<file path="src/rtl/sr_drv_pkg.sv">
// Purpose: shared FSM encoding and SR excitation table for the SR array driver.
// Latency: n/a (types, constants and a pure function only).
// Backpressure: n/a.
package sr_drv_pkg;

    typedef enum logic [1:0] {
        IDLE   = 2'd0,
        DRIVE  = 2'd1,
        SETTLE = 2'd2,
        CHECK  = 2'd3
    } state_t;

    // Excitation entries packed as {s, r}: what to pulse to move cur -> tgt.
    localparam logic [1:0] EXC_HOLD0 = 2'b00;  // 0 -> 0
    localparam logic [1:0] EXC_SET   = 2'b10;  // 0 -> 1
    localparam logic [1:0] EXC_RESET = 2'b01;  // 1 -> 0
    localparam logic [1:0] EXC_HOLD1 = 2'b00;  // 1 -> 1

    // Every row has at most one bit set, so S and R can never both be high.
    function automatic logic [1:0] excite_bit(input logic cur, input logic tgt);
        logic [1:0] sr;
        case ({cur, tgt})
            2'b00:   sr = EXC_HOLD0;
            2'b01:   sr = EXC_SET;
            2'b10:   sr = EXC_RESET;
            default: sr = EXC_HOLD1;
        endcase
        return sr;
    endfunction

endpackage

</file>
<file path="src/rtl/sr_excite.sv">
// Purpose: per-bit SR excitation, current Q and target Q in, S/R commands out.
// Latency: combinational, zero cycles.
// Backpressure: none; pure function of its inputs.
// Ports: cur - present Q; tgt - desired Q; s/r - set/reset commands per bit.
module sr_excite
    import sr_drv_pkg::*;
#(
    parameter int WIDTH = 8
) (
    input  logic [WIDTH-1:0] cur,
    input  logic [WIDTH-1:0] tgt,
    output logic [WIDTH-1:0] s,
    output logic [WIDTH-1:0] r
);

    always_comb begin
        s = '0;
        r = '0;
        for (int i = 0; i < WIDTH; i++) begin
            {s[i], r[i]} = excite_bit(cur[i], tgt[i]);
        end
    end

endmodule

</file>
<file path="src/rtl/sr_array_driver.sv">
// Purpose: drives an SR flip-flop array to a target vector and verifies the result.
// Latency: pulse in cycle 1 after accept, done in cycle 3+SETTLE_CYCLES (cycle 2 if no change).
// Backpressure: tgt_ready only in IDLE (including the done cycle); tgt_valid while busy is ignored.
// Ports: clk/rst (sync, active-high); tgt_valid/tgt_ready/tgt_data target handshake;
//        q_in array Q; s_out/r_out registered commands; busy, done, err pulses; err_mask held.
module sr_array_driver
    import sr_drv_pkg::*;
#(
    parameter int WIDTH         = 8,
    parameter int SETTLE_CYCLES = 2
) (
    input  logic             clk,
    input  logic             rst,
    input  logic             tgt_valid,
    input  logic [WIDTH-1:0] tgt_data,
    output logic             tgt_ready,
    input  logic [WIDTH-1:0] q_in,
    output logic [WIDTH-1:0] s_out,
    output logic [WIDTH-1:0] r_out,
    output logic             busy,
    output logic             done,
    output logic             err,
    output logic [WIDTH-1:0] err_mask
);

    // Counter holds SETTLE_CYCLES-1 at most; keep at least one bit so SETTLE_CYCLES
    // of 0 or 1 still elaborates cleanly.
    localparam int              CNT_W       = (SETTLE_CYCLES > 1) ? $clog2(SETTLE_CYCLES) : 1;
    localparam int              SETTLE_LOAD = (SETTLE_CYCLES > 0) ? SETTLE_CYCLES - 1 : 0;
    localparam logic [CNT_W-1:0] CNT_LOAD   = CNT_W'(SETTLE_LOAD);

    state_t           state;
    state_t           state_nxt;
    logic [WIDTH-1:0] tgt_q;
    logic [WIDTH-1:0] tgt_nxt;
    logic [CNT_W-1:0] cnt;
    logic [CNT_W-1:0] cnt_nxt;
    logic [WIDTH-1:0] s_nxt;
    logic [WIDTH-1:0] r_nxt;
    logic             done_nxt;
    logic             err_nxt;
    logic [WIDTH-1:0] err_mask_nxt;
    logic [WIDTH-1:0] mask;
    logic [WIDTH-1:0] exc_s;
    logic [WIDTH-1:0] exc_r;

    // Excitation is evaluated against the live q_in; it only matters on the accept edge.
    sr_excite #(.WIDTH(WIDTH)) u_excite (
        .cur (q_in),
        .tgt (tgt_data),
        .s   (exc_s),
        .r   (exc_r)
    );

    assign tgt_ready = (state == IDLE);
    assign busy      = (state != IDLE);

    always_ff @(posedge clk) begin
        if (rst) begin
            state <= IDLE;
        end else begin
            state <= state_nxt;
        end
    end

    always_ff @(posedge clk) begin
        if (rst) begin
            tgt_q    <= '0;
            cnt      <= '0;
            s_out    <= '0;
            r_out    <= '0;
            done     <= 1'b0;
            err      <= 1'b0;
            err_mask <= '0;
        end else begin
            tgt_q    <= tgt_nxt;
            cnt      <= cnt_nxt;
            s_out    <= s_nxt;
            r_out    <= r_nxt;
            done     <= done_nxt;
            err      <= err_nxt;
            err_mask <= err_mask_nxt;
        end
    end

    always_comb begin
        state_nxt    = state;
        tgt_nxt      = tgt_q;
        cnt_nxt      = cnt;
        s_nxt        = '0;   // commands default low: a pulse lasts exactly one cycle
        r_nxt        = '0;
        done_nxt     = 1'b0;
        err_nxt      = 1'b0;
        err_mask_nxt = err_mask;
        mask         = q_in ^ tgt_q;

        case (state)
            IDLE: begin
                if (tgt_valid) begin
                    tgt_nxt      = tgt_data;
                    err_mask_nxt = '0;
                    if (|(exc_s | exc_r)) begin
                        s_nxt     = exc_s;
                        r_nxt     = exc_r;
                        state_nxt = DRIVE;
                    end else begin
                        // Array already matches; skip the pulse and settle entirely.
                        state_nxt = CHECK;
                    end
                end
            end
            DRIVE: begin
                cnt_nxt   = CNT_LOAD;
                state_nxt = (SETTLE_CYCLES > 0) ? SETTLE : CHECK;
            end
            SETTLE: begin
                if (cnt == '0) begin
                    state_nxt = CHECK;
                end else begin
                    cnt_nxt = cnt - 1'b1;
                end
            end
            CHECK: begin
                done_nxt     = 1'b1;
                err_nxt      = |mask;
                err_mask_nxt = mask;
                state_nxt    = IDLE;
            end
            default: begin
                state_nxt = IDLE;
            end
        endcase
    end

endmodule

</file>
<file path="config.mk">
export PLATFORM = ihp-sg13g2
export DESIGN_NAME = sr_array_driver
export DESIGN_NICKNAME = d
export VERILOG_FILES = /design/src/rtl/sr_drv_pkg.sv /design/src/rtl/sr_excite.sv /design/src/rtl/sr_array_driver.sv
export SDC_FILE = /design/constraint.sdc
export NUM_CORES = 1
export LEC_CHECK = 0
export BUFFER_PORTS_ARGS = -buffer_cell sg13g2_buf_4
export CORE_UTILIZATION = 47
export DETAILED_ROUTE_END_ITERATION = 10
export GPL_TIMING_DRIVEN = 0
export HOLD_SLACK_MARGIN = 0.1
export PLACE_DENSITY_LB_ADDON = 0.3
export SYNTH_ARGS = -nofsm -noshare
export SYNTH_HDL_FRONTEND = slang
export SYNTH_HIERARCHICAL = 1
export SYNTH_SLANG_ARGS = --single-unit
</file>
<file path="constraint.sdc">
create_clock -name clk -period 0.9 [get_ports clk]
set_input_delay 0.045 -clock clk [delete_from_list [all_inputs] [get_ports clk]]
set_output_delay 0.045 -clock clk [all_outputs]
set_load 0.05 [all_outputs]
</file>
; ---- Yosys cells after proc, flatten, opt, wreduce, memory -nomap -nowiden
; Cells that the tools add are included.
[totals]
out_inout_bits = 28
reg_bits = 37
word_cells = 64
in_bits = 19
[classes]
mux = 17
n_reduce_logical = 11
n_addsub = 1
n_eq_ne = 21
n_bitwise = 6
[ops]
columns = operator, count
row1 = 2-bit one-hot mux with 2 select lines, 8
row2 = 2-bit == test (second input constant), 10
row3 = 2-bit by 1-bit == test with 1-bit output (second input constant), 9
row4 = 8-bit one-hot mux with 2 select lines, 1
row5 = 8-bit OR reduction, 2
row6 = 8-bit two-way mux, 1
row7 = 8-bit OR, 1
row8 = 2-bit one-hot mux with 4 select lines, 1
row9 = 8-bit bitwise XOR, 1
row10 = 2-bit two-way mux, 3
row11 = 2-bit AND reduction, 3
row12 = 2-bit nonzero test, 3
row13 = 2-bit inequality test (second input constant), 2
row14 = 1-bit NOT, 4
row15 = 4-bit OR reduction, 1
row16 = 2-bit logical NOT, 1
row17 = 1-bit two-way mux, 2
row18 = 1-bit one-hot mux with 2 select lines, 1
row19 = 2-bit OR reduction, 1
row20 = 1-bit subtractor (second input constant), 1

; ---- Longest topological paths before layout
; Gate-level depths: netlist of the first run.
[logic_depth]
depth_word = 7
ltp_mapped = 7
ltp_nobuf = 5

; ---- Cells and area by module
; The synthesis of the first run kept the hierarchy.
[modules_own_cells]
columns = module, cells_each, area_each_um2, instances
row1 = sr_array_driver, 145, 2814.1, 1
row2 = sr_excite, 16, 145.2, 1

; ---- Worst setup path before layout of the first run
; Ideal clock, no wire load.
[synth_timing]
kind = flip-flop to flip-flop
from = register state[0]
to = register r_out[3]
path_stages_with_launch = 6
arrival_ns = 1.100
synth_period_minus_slack_ns = 1.216
setup_time_ns = 0.116
slack_ns = -0.316
path_cell_list = dfrbpq_1 > nor2_1 > and3_1 > buf_4 > buf_8 > and2_1
[synth_via]
elab_chain_len = 3
[synth_rtl]
columns = item, line
row1 = "start, declared", sr_array_driver.sv:32  ; state_t state;
row2 = "start signal, assigned", sr_array_driver.sv:62  ; state <= state_nxt;
row3 = 2-bit logical NOT, --
row4 = named net tgt_ready, sr_array_driver.sv:16  ; output logic tgt_ready,
row5 = 1-bit NOT (no line), --
row6 = 4-bit OR reduction (no line), --
row7 = "end signal, assigned", sr_array_driver.sv:79  ; r_out <= r_nxt;
row8 = "end, declared", sr_array_driver.sv:19  ; output logic [WIDTH-1:0] r_out,
; The timed path passes the listed nets, and every way through them passes these cells.
; A chain may end at the register's enable or synchronous reset.

; ---- Worst setup path in the final report of the first run
[layout_timing]
from = input port q_in[1]
to = register err
[layout_via]
elab_chain_len = 2
[layout_rtl]
columns = item, line
row1 = "start, declared", sr_array_driver.sv:17  ; input logic [WIDTH-1:0] q_in,
row2 = 8-bit bitwise XOR, sr_array_driver.sv:95  ; mask = q_in ^ tgt_q;
row3 = 8-bit OR reduction, sr_array_driver.sv:125  ; err_nxt = |mask;
row4 = "end signal, assigned", sr_array_driver.sv:81  ; err <= err_nxt;
row5 = "end, declared", sr_array_driver.sv:22  ; output logic err,
; No other way between the ends.

==> qor.yml, run 1 <==
status: "complete, but fails checks"
ys_top_cells_by_area: "dfrbpq_1 61%, nand2_1 6.6%, and2_1 5.8%"
combPwrFrac: 0.186
maxSlewViolCount: 0
area_delta_synth_final_pct: 69.0
num_vias: 1657
yosysMostFrequentCell: "dfrbpq_1"
syn_avg_cell_area_um2: 18.4
synth_flop_cell: "dfrbpq_1"
power.density_mw_per_mm2: 788
critPathLaunchType: "input pin"
die_h_um: 114
synth_cell_types: 22
fin_nets: 324
p_leak_nw: 111
violations: "setup timing"
grt_overflow: 0
clkLatencyLatePin_ns: 0.23
cts_buffer_depth: 2
reg2reg_from: "tgt_q[3]"
critPathSlowestCell: "dlygate4sd3_1"
gr-usage-metal4: 0
rows: 20
clk_pin_slew_ns: 0.04
cp.required_ns: 1.02
wire_per_inst_um: 25.7
hpwl_um: 4470
p_int_w: 0.00312
setup_viol: 1
drv_cap: 0
final_antenna_net_count: 0
vias_per_cell: 5.36
hold_start: "q_in[4]"
arrival_ns: 1.03
synth_top_area_frac: 0.613
routed_wl_um: 7940
coreArea_mm2: 0.00595
grt_use_metal3: 0.113
drv_fanout: 0
cts.sinks: 37
grt_max_degree: 9
ys_seq_area_frac: 0.613
track_usage: 0.0795
synth_common_cells: "37 x dfrbpq_1, 27 x nand2_1, 19 x and2_1, 18 x a21oi_1, 17 x nor2b_1"
finalHoldViolations: 0
cp.buffers_inverters: 2
rsz0062_at_grt: "yes"
hp-class: "in -> reg"
synthesis.area_mm2: 0.00296
ys_seq_elements: 37
drc: 0
crit_chain: "buf_4 -> dlygate4sd3_1 -> xor2_1 -> nor4_1 -> nand2_1 -> and2_1"
antenna_found_initial: 0
die_w_um: 114
ys_warn_count: 4
initial_core_util: 0.497
power_w: 0.00394
final_core_util: 0.840
cts.htree.levels: 3
nWellTaps: 0
grtUsagemetal2: 0.217
worst_setup_path_end_kind: "flip-flop"
gp_congestion: 0.539
p_sw_w: 0.000819
grt_pass1_wl_um: 10800
path_depth: 6
max_slew_margin: 0.912
netSwitchingFraction: 0.208
diodes: 0
timing.final.crit_period_ns: 0.916
rr_endpoint: "err"
port_buffers: 46
clkPwrFrac: 0.212
clockRootBuffer: "buf_4"
ios: 47
fin_crit_sh: 1.02
busiest_layer: "Metal2"
critical_path.top_delay_family: "buffers and inverters"
synthesis.instances: 161
critical_path_class: "in -> reg"
holdPathEnd: "err_mask[4]"
rrSetupSlack_ns: 0.01
worst_clock_skew_ns: 0.00940
die_area_mm2: 0.0131
vdd_drop_max_mv: 5.66
cts_tree: "done"
tightest_slew_ns: 0.221
slowest_delay_ns: 0.38
grt_pass1_vias: 1602
cts_buffers: 9
drive_above_1_share: 0.288
path_max_fanout: 3
yosysTopAreaCell: "dfrbpq_1"
ff2ff_path_depth: 4
drtPass1Iterations: 4
max_freq_mhz: 1090
seq_power_share: 0.602
postLayoutSetupSlackWorst_ns: -0.0159
drtIter0Drc: 110
timing.hold.worst_path_depth: 4
metrics by stage:
stage          instances  area (µm²)  hold WS, ns  setup TNS [ns]  setup WS (ns)
2_1_floorplan        197        3320        0.109          -0.782        -0.0640
3_3_place_gp         243        3980        0.214           -2.87         -0.209
3_5_place_dp         248        4020        0.226           -4.94         -0.360
4_1_cts              300        4780        0.102               0        0.00801
5_1_grt              309        5000        0.116          -0.284        -0.0519
6_report             309        5000        0.129         -0.0159        -0.0159
logic make-up after synthesis:
| kind of cell | Yosys count | share of synthesized area |
|---|---|---|
| AND/OR/NAND/NOR | 85 | 0.250 |
| flip-flops | 37 | 0.613 |
| AO/OA/AOI/OAI | 20 | 0.0613 |
| XOR/XNOR | 9 | 0.0441 |
| buffers and inverters | 9 | 0.0300 |
| other | 1 | 0.00245 |
per-layer routing:
layer   vias to the layer above  wire (µm)
Metal3                       72       2990
Metal1                      813          -
Metal5                        -         15
Metal2                      766       4340
Metal4                        6        592
power groups by stage:
stage	combinational [W]	sequential, W	clock [W]
2_1_floorplan	0.000283	0.00245	0
3_3_place_gp	0.000507	0.00239	0
3_5_place_dp	0.000520	0.00240	0
4_1_cts	0.000630	0.00237	0.000820
5_1_grt	0.000783	0.00237	0.000924
6_report	0.000734	0.00237	0.000835
worst max-delay path by stage:
stage,start,to,slack [ns]
after global placement,q_in[0],s_out[1],-0.21
after CTS,state[1],s_out[1],0.008
final,q_in[1],err,-0.02
after global routing,state[1],tgt_q[6],-0.05
after floorplan,state[0],r_out[3],-0.06
after detailed placement,q_in[0],r_out[3],-0.36
final cells by class:
type / count / area [µm²]
Clock buffer: 12 / 152
Multi-Input combinational cell: 114 / 1160
Inverter: 2 / 10.9
Tie cell: 37 / 269
Clock inverter: 3 / 16.3
Fill cell: 206 / 951
Buffer: 6 / 131
Timing Repair Buffer: 98 / 1450
Sequential cell: 37 / 1820
flip-flops by register name, indices dropped and copies added, names as in the netlist:
name      count
r_out         8
err           1
done          1
s_out         8
err_mask      8
tgt_q         8
cnt           1
state         2
layout by cell type (no fill, tap or decap), types with 11 or more instances in the layout:
| cell type | Yosys | routed |
|---|---|---|
| a21oi_1 | 18 | 16 |
| dlygate4sd3_1 | 0 | 33 |
| nand2_1 | 27 | 17 |
| and2_1 | 19 | 19 |
| tiehi | 1 | 37 |
| dfrbpq_1 | 37 | 35 |
| nor2b_1 | 17 | 14 |
| nand2_2 | 1 | 11 |
| buf_4 | 1 | 53 |
| buf_1 | 3 | 18 |
tightest hold or removal path, cell delays in order:
cell and delay [ns]:
buf_4 0.06, xor2_1 0.10, nand2_1 0.05, a21oi_1 0.05
timing repair:
action	in CTS	in global routing
hold endpoints to repair	32	1
setup endpoints to repair	16	21
gates resized for setup	6	19
pin swaps	3	10
hold buffers	32	1
setup buffers	5	9
Power figures use the tool's default switching activity.
==> run 2: changes to the inputs <==
--- a/config.mk
+++ b/config.mk
@@ -6,7 +6,8 @@
 export NUM_CORES = 1
 export LEC_CHECK = 0
 export BUFFER_PORTS_ARGS = -buffer_cell sg13g2_buf_4
-export CORE_UTILIZATION = 47
+export CORE_UTILIZATION = 48
+export CTS_BUF_LIST = sg13g2_buf_2 sg13g2_buf_4 sg13g2_buf_8
 export DETAILED_ROUTE_END_ITERATION = 10
 export GPL_TIMING_DRIVEN = 0
 export HOLD_SLACK_MARGIN = 0.1
==> run 2 against run 1 <==
The flow still finishes with violations (setup timing); via count fell by 6.3%; register-to-register slack barely moved; first-iteration DRC count rose by 18%; routed wire length fell by 6.6%; non-clock buffer count fell by 7; die area fell by 1.4%; hold slack improved by 0.0099 ns; flip-flop and latch count did not move; cell area fell by 1.9%; critical path type unchanged; critical endpoint unchanged.
==> qor.yml, run 2 (synthesized netlist as in run 1, its figures left out) <==
status: "complete, but fails checks"
violations: "setup timing"
setup_tns_ns: -0.0524
grt_pass1_vias: 1564
area_delta_synth_final_pct: 65.7
final_area_mm2: 0.00490
cts_buffers: 9
maxSlewViolCount: 0
antenna_found_initial: 0
hp-class: "in -> reg"
postLayoutSetupSlackWorst_ns: -0.0524
gp_congestion: 0.539
die_area_mm2: 0.0129
worst_setup_path_end_kind: "flip-flop"
cts_buffer_depth: 2
clockRootBuffer: "buf_4"
drv_cap: 0
port_buffers: 46
vdd_drop_max_mv: 6.39
die_w_um: 114
timing.final.crit_period_ns: 0.952
pre_cts_ws_ns: -0.358
max_freq_mhz: 1050
finalHoldViolations: 0
drv_fanout: 0
cts_tree: "done"
fin_nets: 317
critPathLaunchType: "input pin"
wire_per_inst_um: 24.5
initial_core_util: 0.500
hpwl_um: 4350
routed_wl_um: 7420
nWellTaps: 0
cts.htree.levels: 3
setup_viol: 1
coreArea_mm2: 0.00591
power.density_mw_per_mm2: 806
track_usage: 0.0809
rsz0062_at_grt: "yes"
grt_max_degree: 9
grt_overflow: 0
final_core_util: 0.829
final_common_cell: "buf_4"
hold_start: "q_in[0]"
ios: 47
critical_path_class: "in -> reg"
fin_crit_sh: 1.06
grt_pass1_wl_um: 10900
cp.required_ns: 1.01
p_leak_nw: 112
vias_per_cell: 5.13
drtPass1Iterations: 4
die_h_um: 114
cts.sinks: 37
final_antenna_net_count: 0
path_max_fanout: 3
drtIter0Drc: 130
placed_area_mm2: 0.00402
num_vias: 1553
cp-startpoint: "q_in[6]"
power_w: 0.00395
drc: 0
rows: 20
reg2reg_from: "tgt_q[0]"
tightest_slew_ns: 0.213
worst_clock_skew_ns: 0.0101
drive_above_1_share: 0.277
clk_pin_slew_ns: 0.04
clkLatencyLatePin_ns: 0.23
arrival_ns: 1.06
max_slew_margin: 0.915
diodes: 0
final_cell_mix: "55 x buf_4, 37 x tiehi, 35 x dfrbpq_1"
run 2: cell count changes in the layout (fill, tap and decap cells not counted), moves of 2 or more:
cell	delta
nor2b_2	-3
buf_1	-6
nand2_1	+2
nor2b_1	+3
buf_4	+2
a21oi_1	+2
nand2_2	-2
a21oi_2	-2
run 2: path summary, 6_finish.rpt:
kind                                     to  slack [ns]  cells past startpoint
worst max-delay path                    err       -0.05                      6
worst min-delay path            err_mask[0]        0.14                      4
worst max register to register          err        0.01                      4
worst min register to register     tgt_q[7]        0.31                      2
run 2: repair_timing:
item / 4_1_cts / 5_1_grt
setup endpoints to repair: 16 / 27
setup buffers: 6 / 3
pin swaps: 4 / 6
resized for setup: 6 / 9
endpoints found under the hold margin: 32 / 0
hold buffers: 32 / 0
run 2: routing by layer:
metal	track usage	up-vias	routed length (µm)
Metal1	-	799	-
Metal5	0	-	0
Metal2	0.221	696	4220
Metal3	0.114	58	2870
Metal4	0.00150	0	333
run 2: worst max-delay path, cell delays in order:
cell and delay [ns]:
buf_4 0.06, dlygate4sd3_1 0.39, xor2_1 0.13, nor4_1 0.23
nand2_1 0.10, and2_1 0.09
run 2: through the flow:
step,hold WS [ns],cells
after detailed placement,0.222,248
after CTS,0.109,302
final,0.139,303
after global routing,0.135,303
after floorplan,0.109,197
after global placement,0.210,243
run 2: area by class of cell:
class | count | area (µm²)
Buffer | 6 | 131
Clock buffer | 13 | 167
Clock inverter | 3 | 16.3
Fill cell | 208 | 1010
Inverter | 2 | 10.9
Multi-Input combinational cell | 114 | 1140
Sequential cell | 37 | 1820
Tie cell | 37 | 269
Timing Repair Buffer | 91 | 1360
run 2: power breakdown:
group | internal, W | total [W] | switching (W)
Sequential | 0.00233 | 0.00236 | 0.0000321
Clock | 0.000462 | 0.000884 | 0.000422
Combinational | 0.000351 | 0.000704 | 0.000353
==> run 3: changes to the inputs <==
--- a/config.mk
+++ b/config.mk
@@ -9,7 +9,6 @@
 export CORE_UTILIZATION = 48
 export CTS_BUF_LIST = sg13g2_buf_2 sg13g2_buf_4 sg13g2_buf_8
 export DETAILED_ROUTE_END_ITERATION = 10
-export GPL_TIMING_DRIVEN = 0
 export HOLD_SLACK_MARGIN = 0.1
 export PLACE_DENSITY_LB_ADDON = 0.3
 export SYNTH_ARGS = -nofsm -noshare
==> run 3 against run 2 <==
The run now ends clean; clock power down 7.5%; global-route usage down 0.83 points; hold slack worse by 0.014 ns; flip-flop and latch count unchanged; non-clock buffer count up 13; die area unchanged; largest power group unchanged; count of clock-buffer cells in the layout down 1; register-to-register slack better by 0.05 ns; power down 4.4%; critical endpoint is now s_out[2]; critical path depth unchanged; highest routed layer unchanged; routed wire length down 16%.
==> qor.yml, run 3 (synthesized netlist as in run 1, its figures left out) <==
status: "finished clean"
finalHoldViolations: 0
gp_congestion: 0.539
drtIter0Drc: 105
dp_cells: 270
cts_buffer_depth: 2
coreArea_mm2: 0.00591
port_buffers: 46
busiest_layer: "Metal2"
grt_max_degree: 9
fin_crit_sh: 0.939
die_w_um: 114
initial_core_util: 0.500
tightest_slew_ns: 0.184
routed_wl_um: 6250
cp.required_ns: 1.00
num_vias: 1496
drtPass1Iterations: 4
max_freq_mhz: 1180
final_antenna_net_count: 0
grt_overflow: 0
vdd_drop_max_mv: 7.77
hold_start: "tgt_valid"
timing.final.crit_period_ns: 0.845
vias_per_cell: 4.75
diodes: 0
maxSlewViolCount: 0
stdcell_count: 315
critical_path_class: "in -> reg"
cts_tree: "done"
die_h_um: 114
clk_pin_slew_ns: 0.04
cts.htree.levels: 3
cts_buffers: 9
placed_area_mm2: 0.00411
fillers: 234
cts.sinks: 37
rr_endpoint: "s_out[2]"
final_area_mm2: 0.00475
path_max_fanout: 8
rows: 20
die_area_mm2: 0.0129
multi_input_area_mm2: 0.00109
nWellTaps: 0
hp-class: "in -> reg"
hpwl_um: 4440
final_cell_mix: "57 x buf_4, 37 x tiehi, 35 x dfrbpq_1"
gr-usage-metal4: 0.00263
reg2reg_from: "state[1]"
max_slew_margin: 0.927
grt_pass1_vias: 1623
power.density_mw_per_mm2: 795
seq_area_mm2: 0.00182
fin_nets: 330
grt_use_metal3: 0.100
crit_path_end: "s_out[2]"
p_leak_nw: 113
critPathLaunchType: "input pin"
ios: 47
wire_per_inst_um: 19.8
antenna_found_initial: 0
rrSetupSlack_ns: 0.06
worst_setup_path_end_kind: "flip-flop"
worst_clock_skew_ns: 0.00614
track_usage: 0.0725
arrival_ns: 0.95
ff2ff_path_depth: 4
drv_cap: 0
area_delta_synth_final_pct: 60.6
setup_viol: 0
drc: 0
clockRootBuffer: "buf_4"
drive_above_1_share: 0.238
grtUsagemetal2: 0.200
cp-startpoint: "rst"
clkLatencyLatePin_ns: 0.22
final_common_cell: "buf_4"
drv_fanout: 0
grt_pass1_wl_um: 9940
run 3: area by class of cell:
cell class,count,share of cell area
clock buffer,12,0.0332
timing repair buffer,110,0.293
multi-input combinational,114,0.229
inverter,2,0.00229
clock inverter,3,0.00344
sequential,37,0.382
tie,37,0.0565
run 3: how the worst min path moves through the flow:
| stage | endpoint | slack (ns) | cells past startpoint |
|---|---|---|---|
| after floorplan | done | 0.11 | 1 |
| after global routing | state[1] | 0.11 | 4 |
| final | state[1] | 0.12 | 4 |
| after CTS | err_mask[2] | 0.11 | 4 |
| after global placement | err_mask[3] | 0.19 | 2 |
| after detailed placement | err_mask[3] | 0.20 | 2 |
run 3: per-layer routing:
layer,up-vias,wire length [µm]
Metal1,826,-
Metal2,630,3570
Metal3,40,2450
Metal4,0,221
Metal5,-,0
run 3: where the power goes:
part           switching [W]  internal, W
logic               0.000313     0.000277
clock network       0.000379     0.000439
registers          0.0000365      0.00233
total               0.000728      0.00305
run 3: what timing repair did:
item / in CTS / in global routing
hold endpoints to repair: 30 / 1
endpoints found under the setup margin: 0 / 22
resized for setup: 0 / 2
hold buffers: 26 / 1
setup buffers: 0 / 3
run 3: through the flow:
stage          utilization  TNS (ns)  worst slack, ns  power (W)  hold WS, ns
2_1_floorplan            -    -0.782          -0.0640    0.00273        0.109
3_3_place_gp         0.695     -1.10          -0.0725    0.00288        0.194
3_5_place_dp         0.695     -1.09          -0.0753    0.00289        0.197
4_1_cts              0.796         0           0.0145    0.00377        0.107
5_1_grt              0.803  -0.00857         -0.00411    0.00393        0.114
6_report             0.803         0           0.0545    0.00378        0.125
run 3: worst max-delay path, stage by stage:
cell and delay, ns:
dlygate4sd3_1 0.36, buf_4 0.09, nor2b_2 0.07, and3_1 0.16, buf_4 0.12, and2_1 0.10
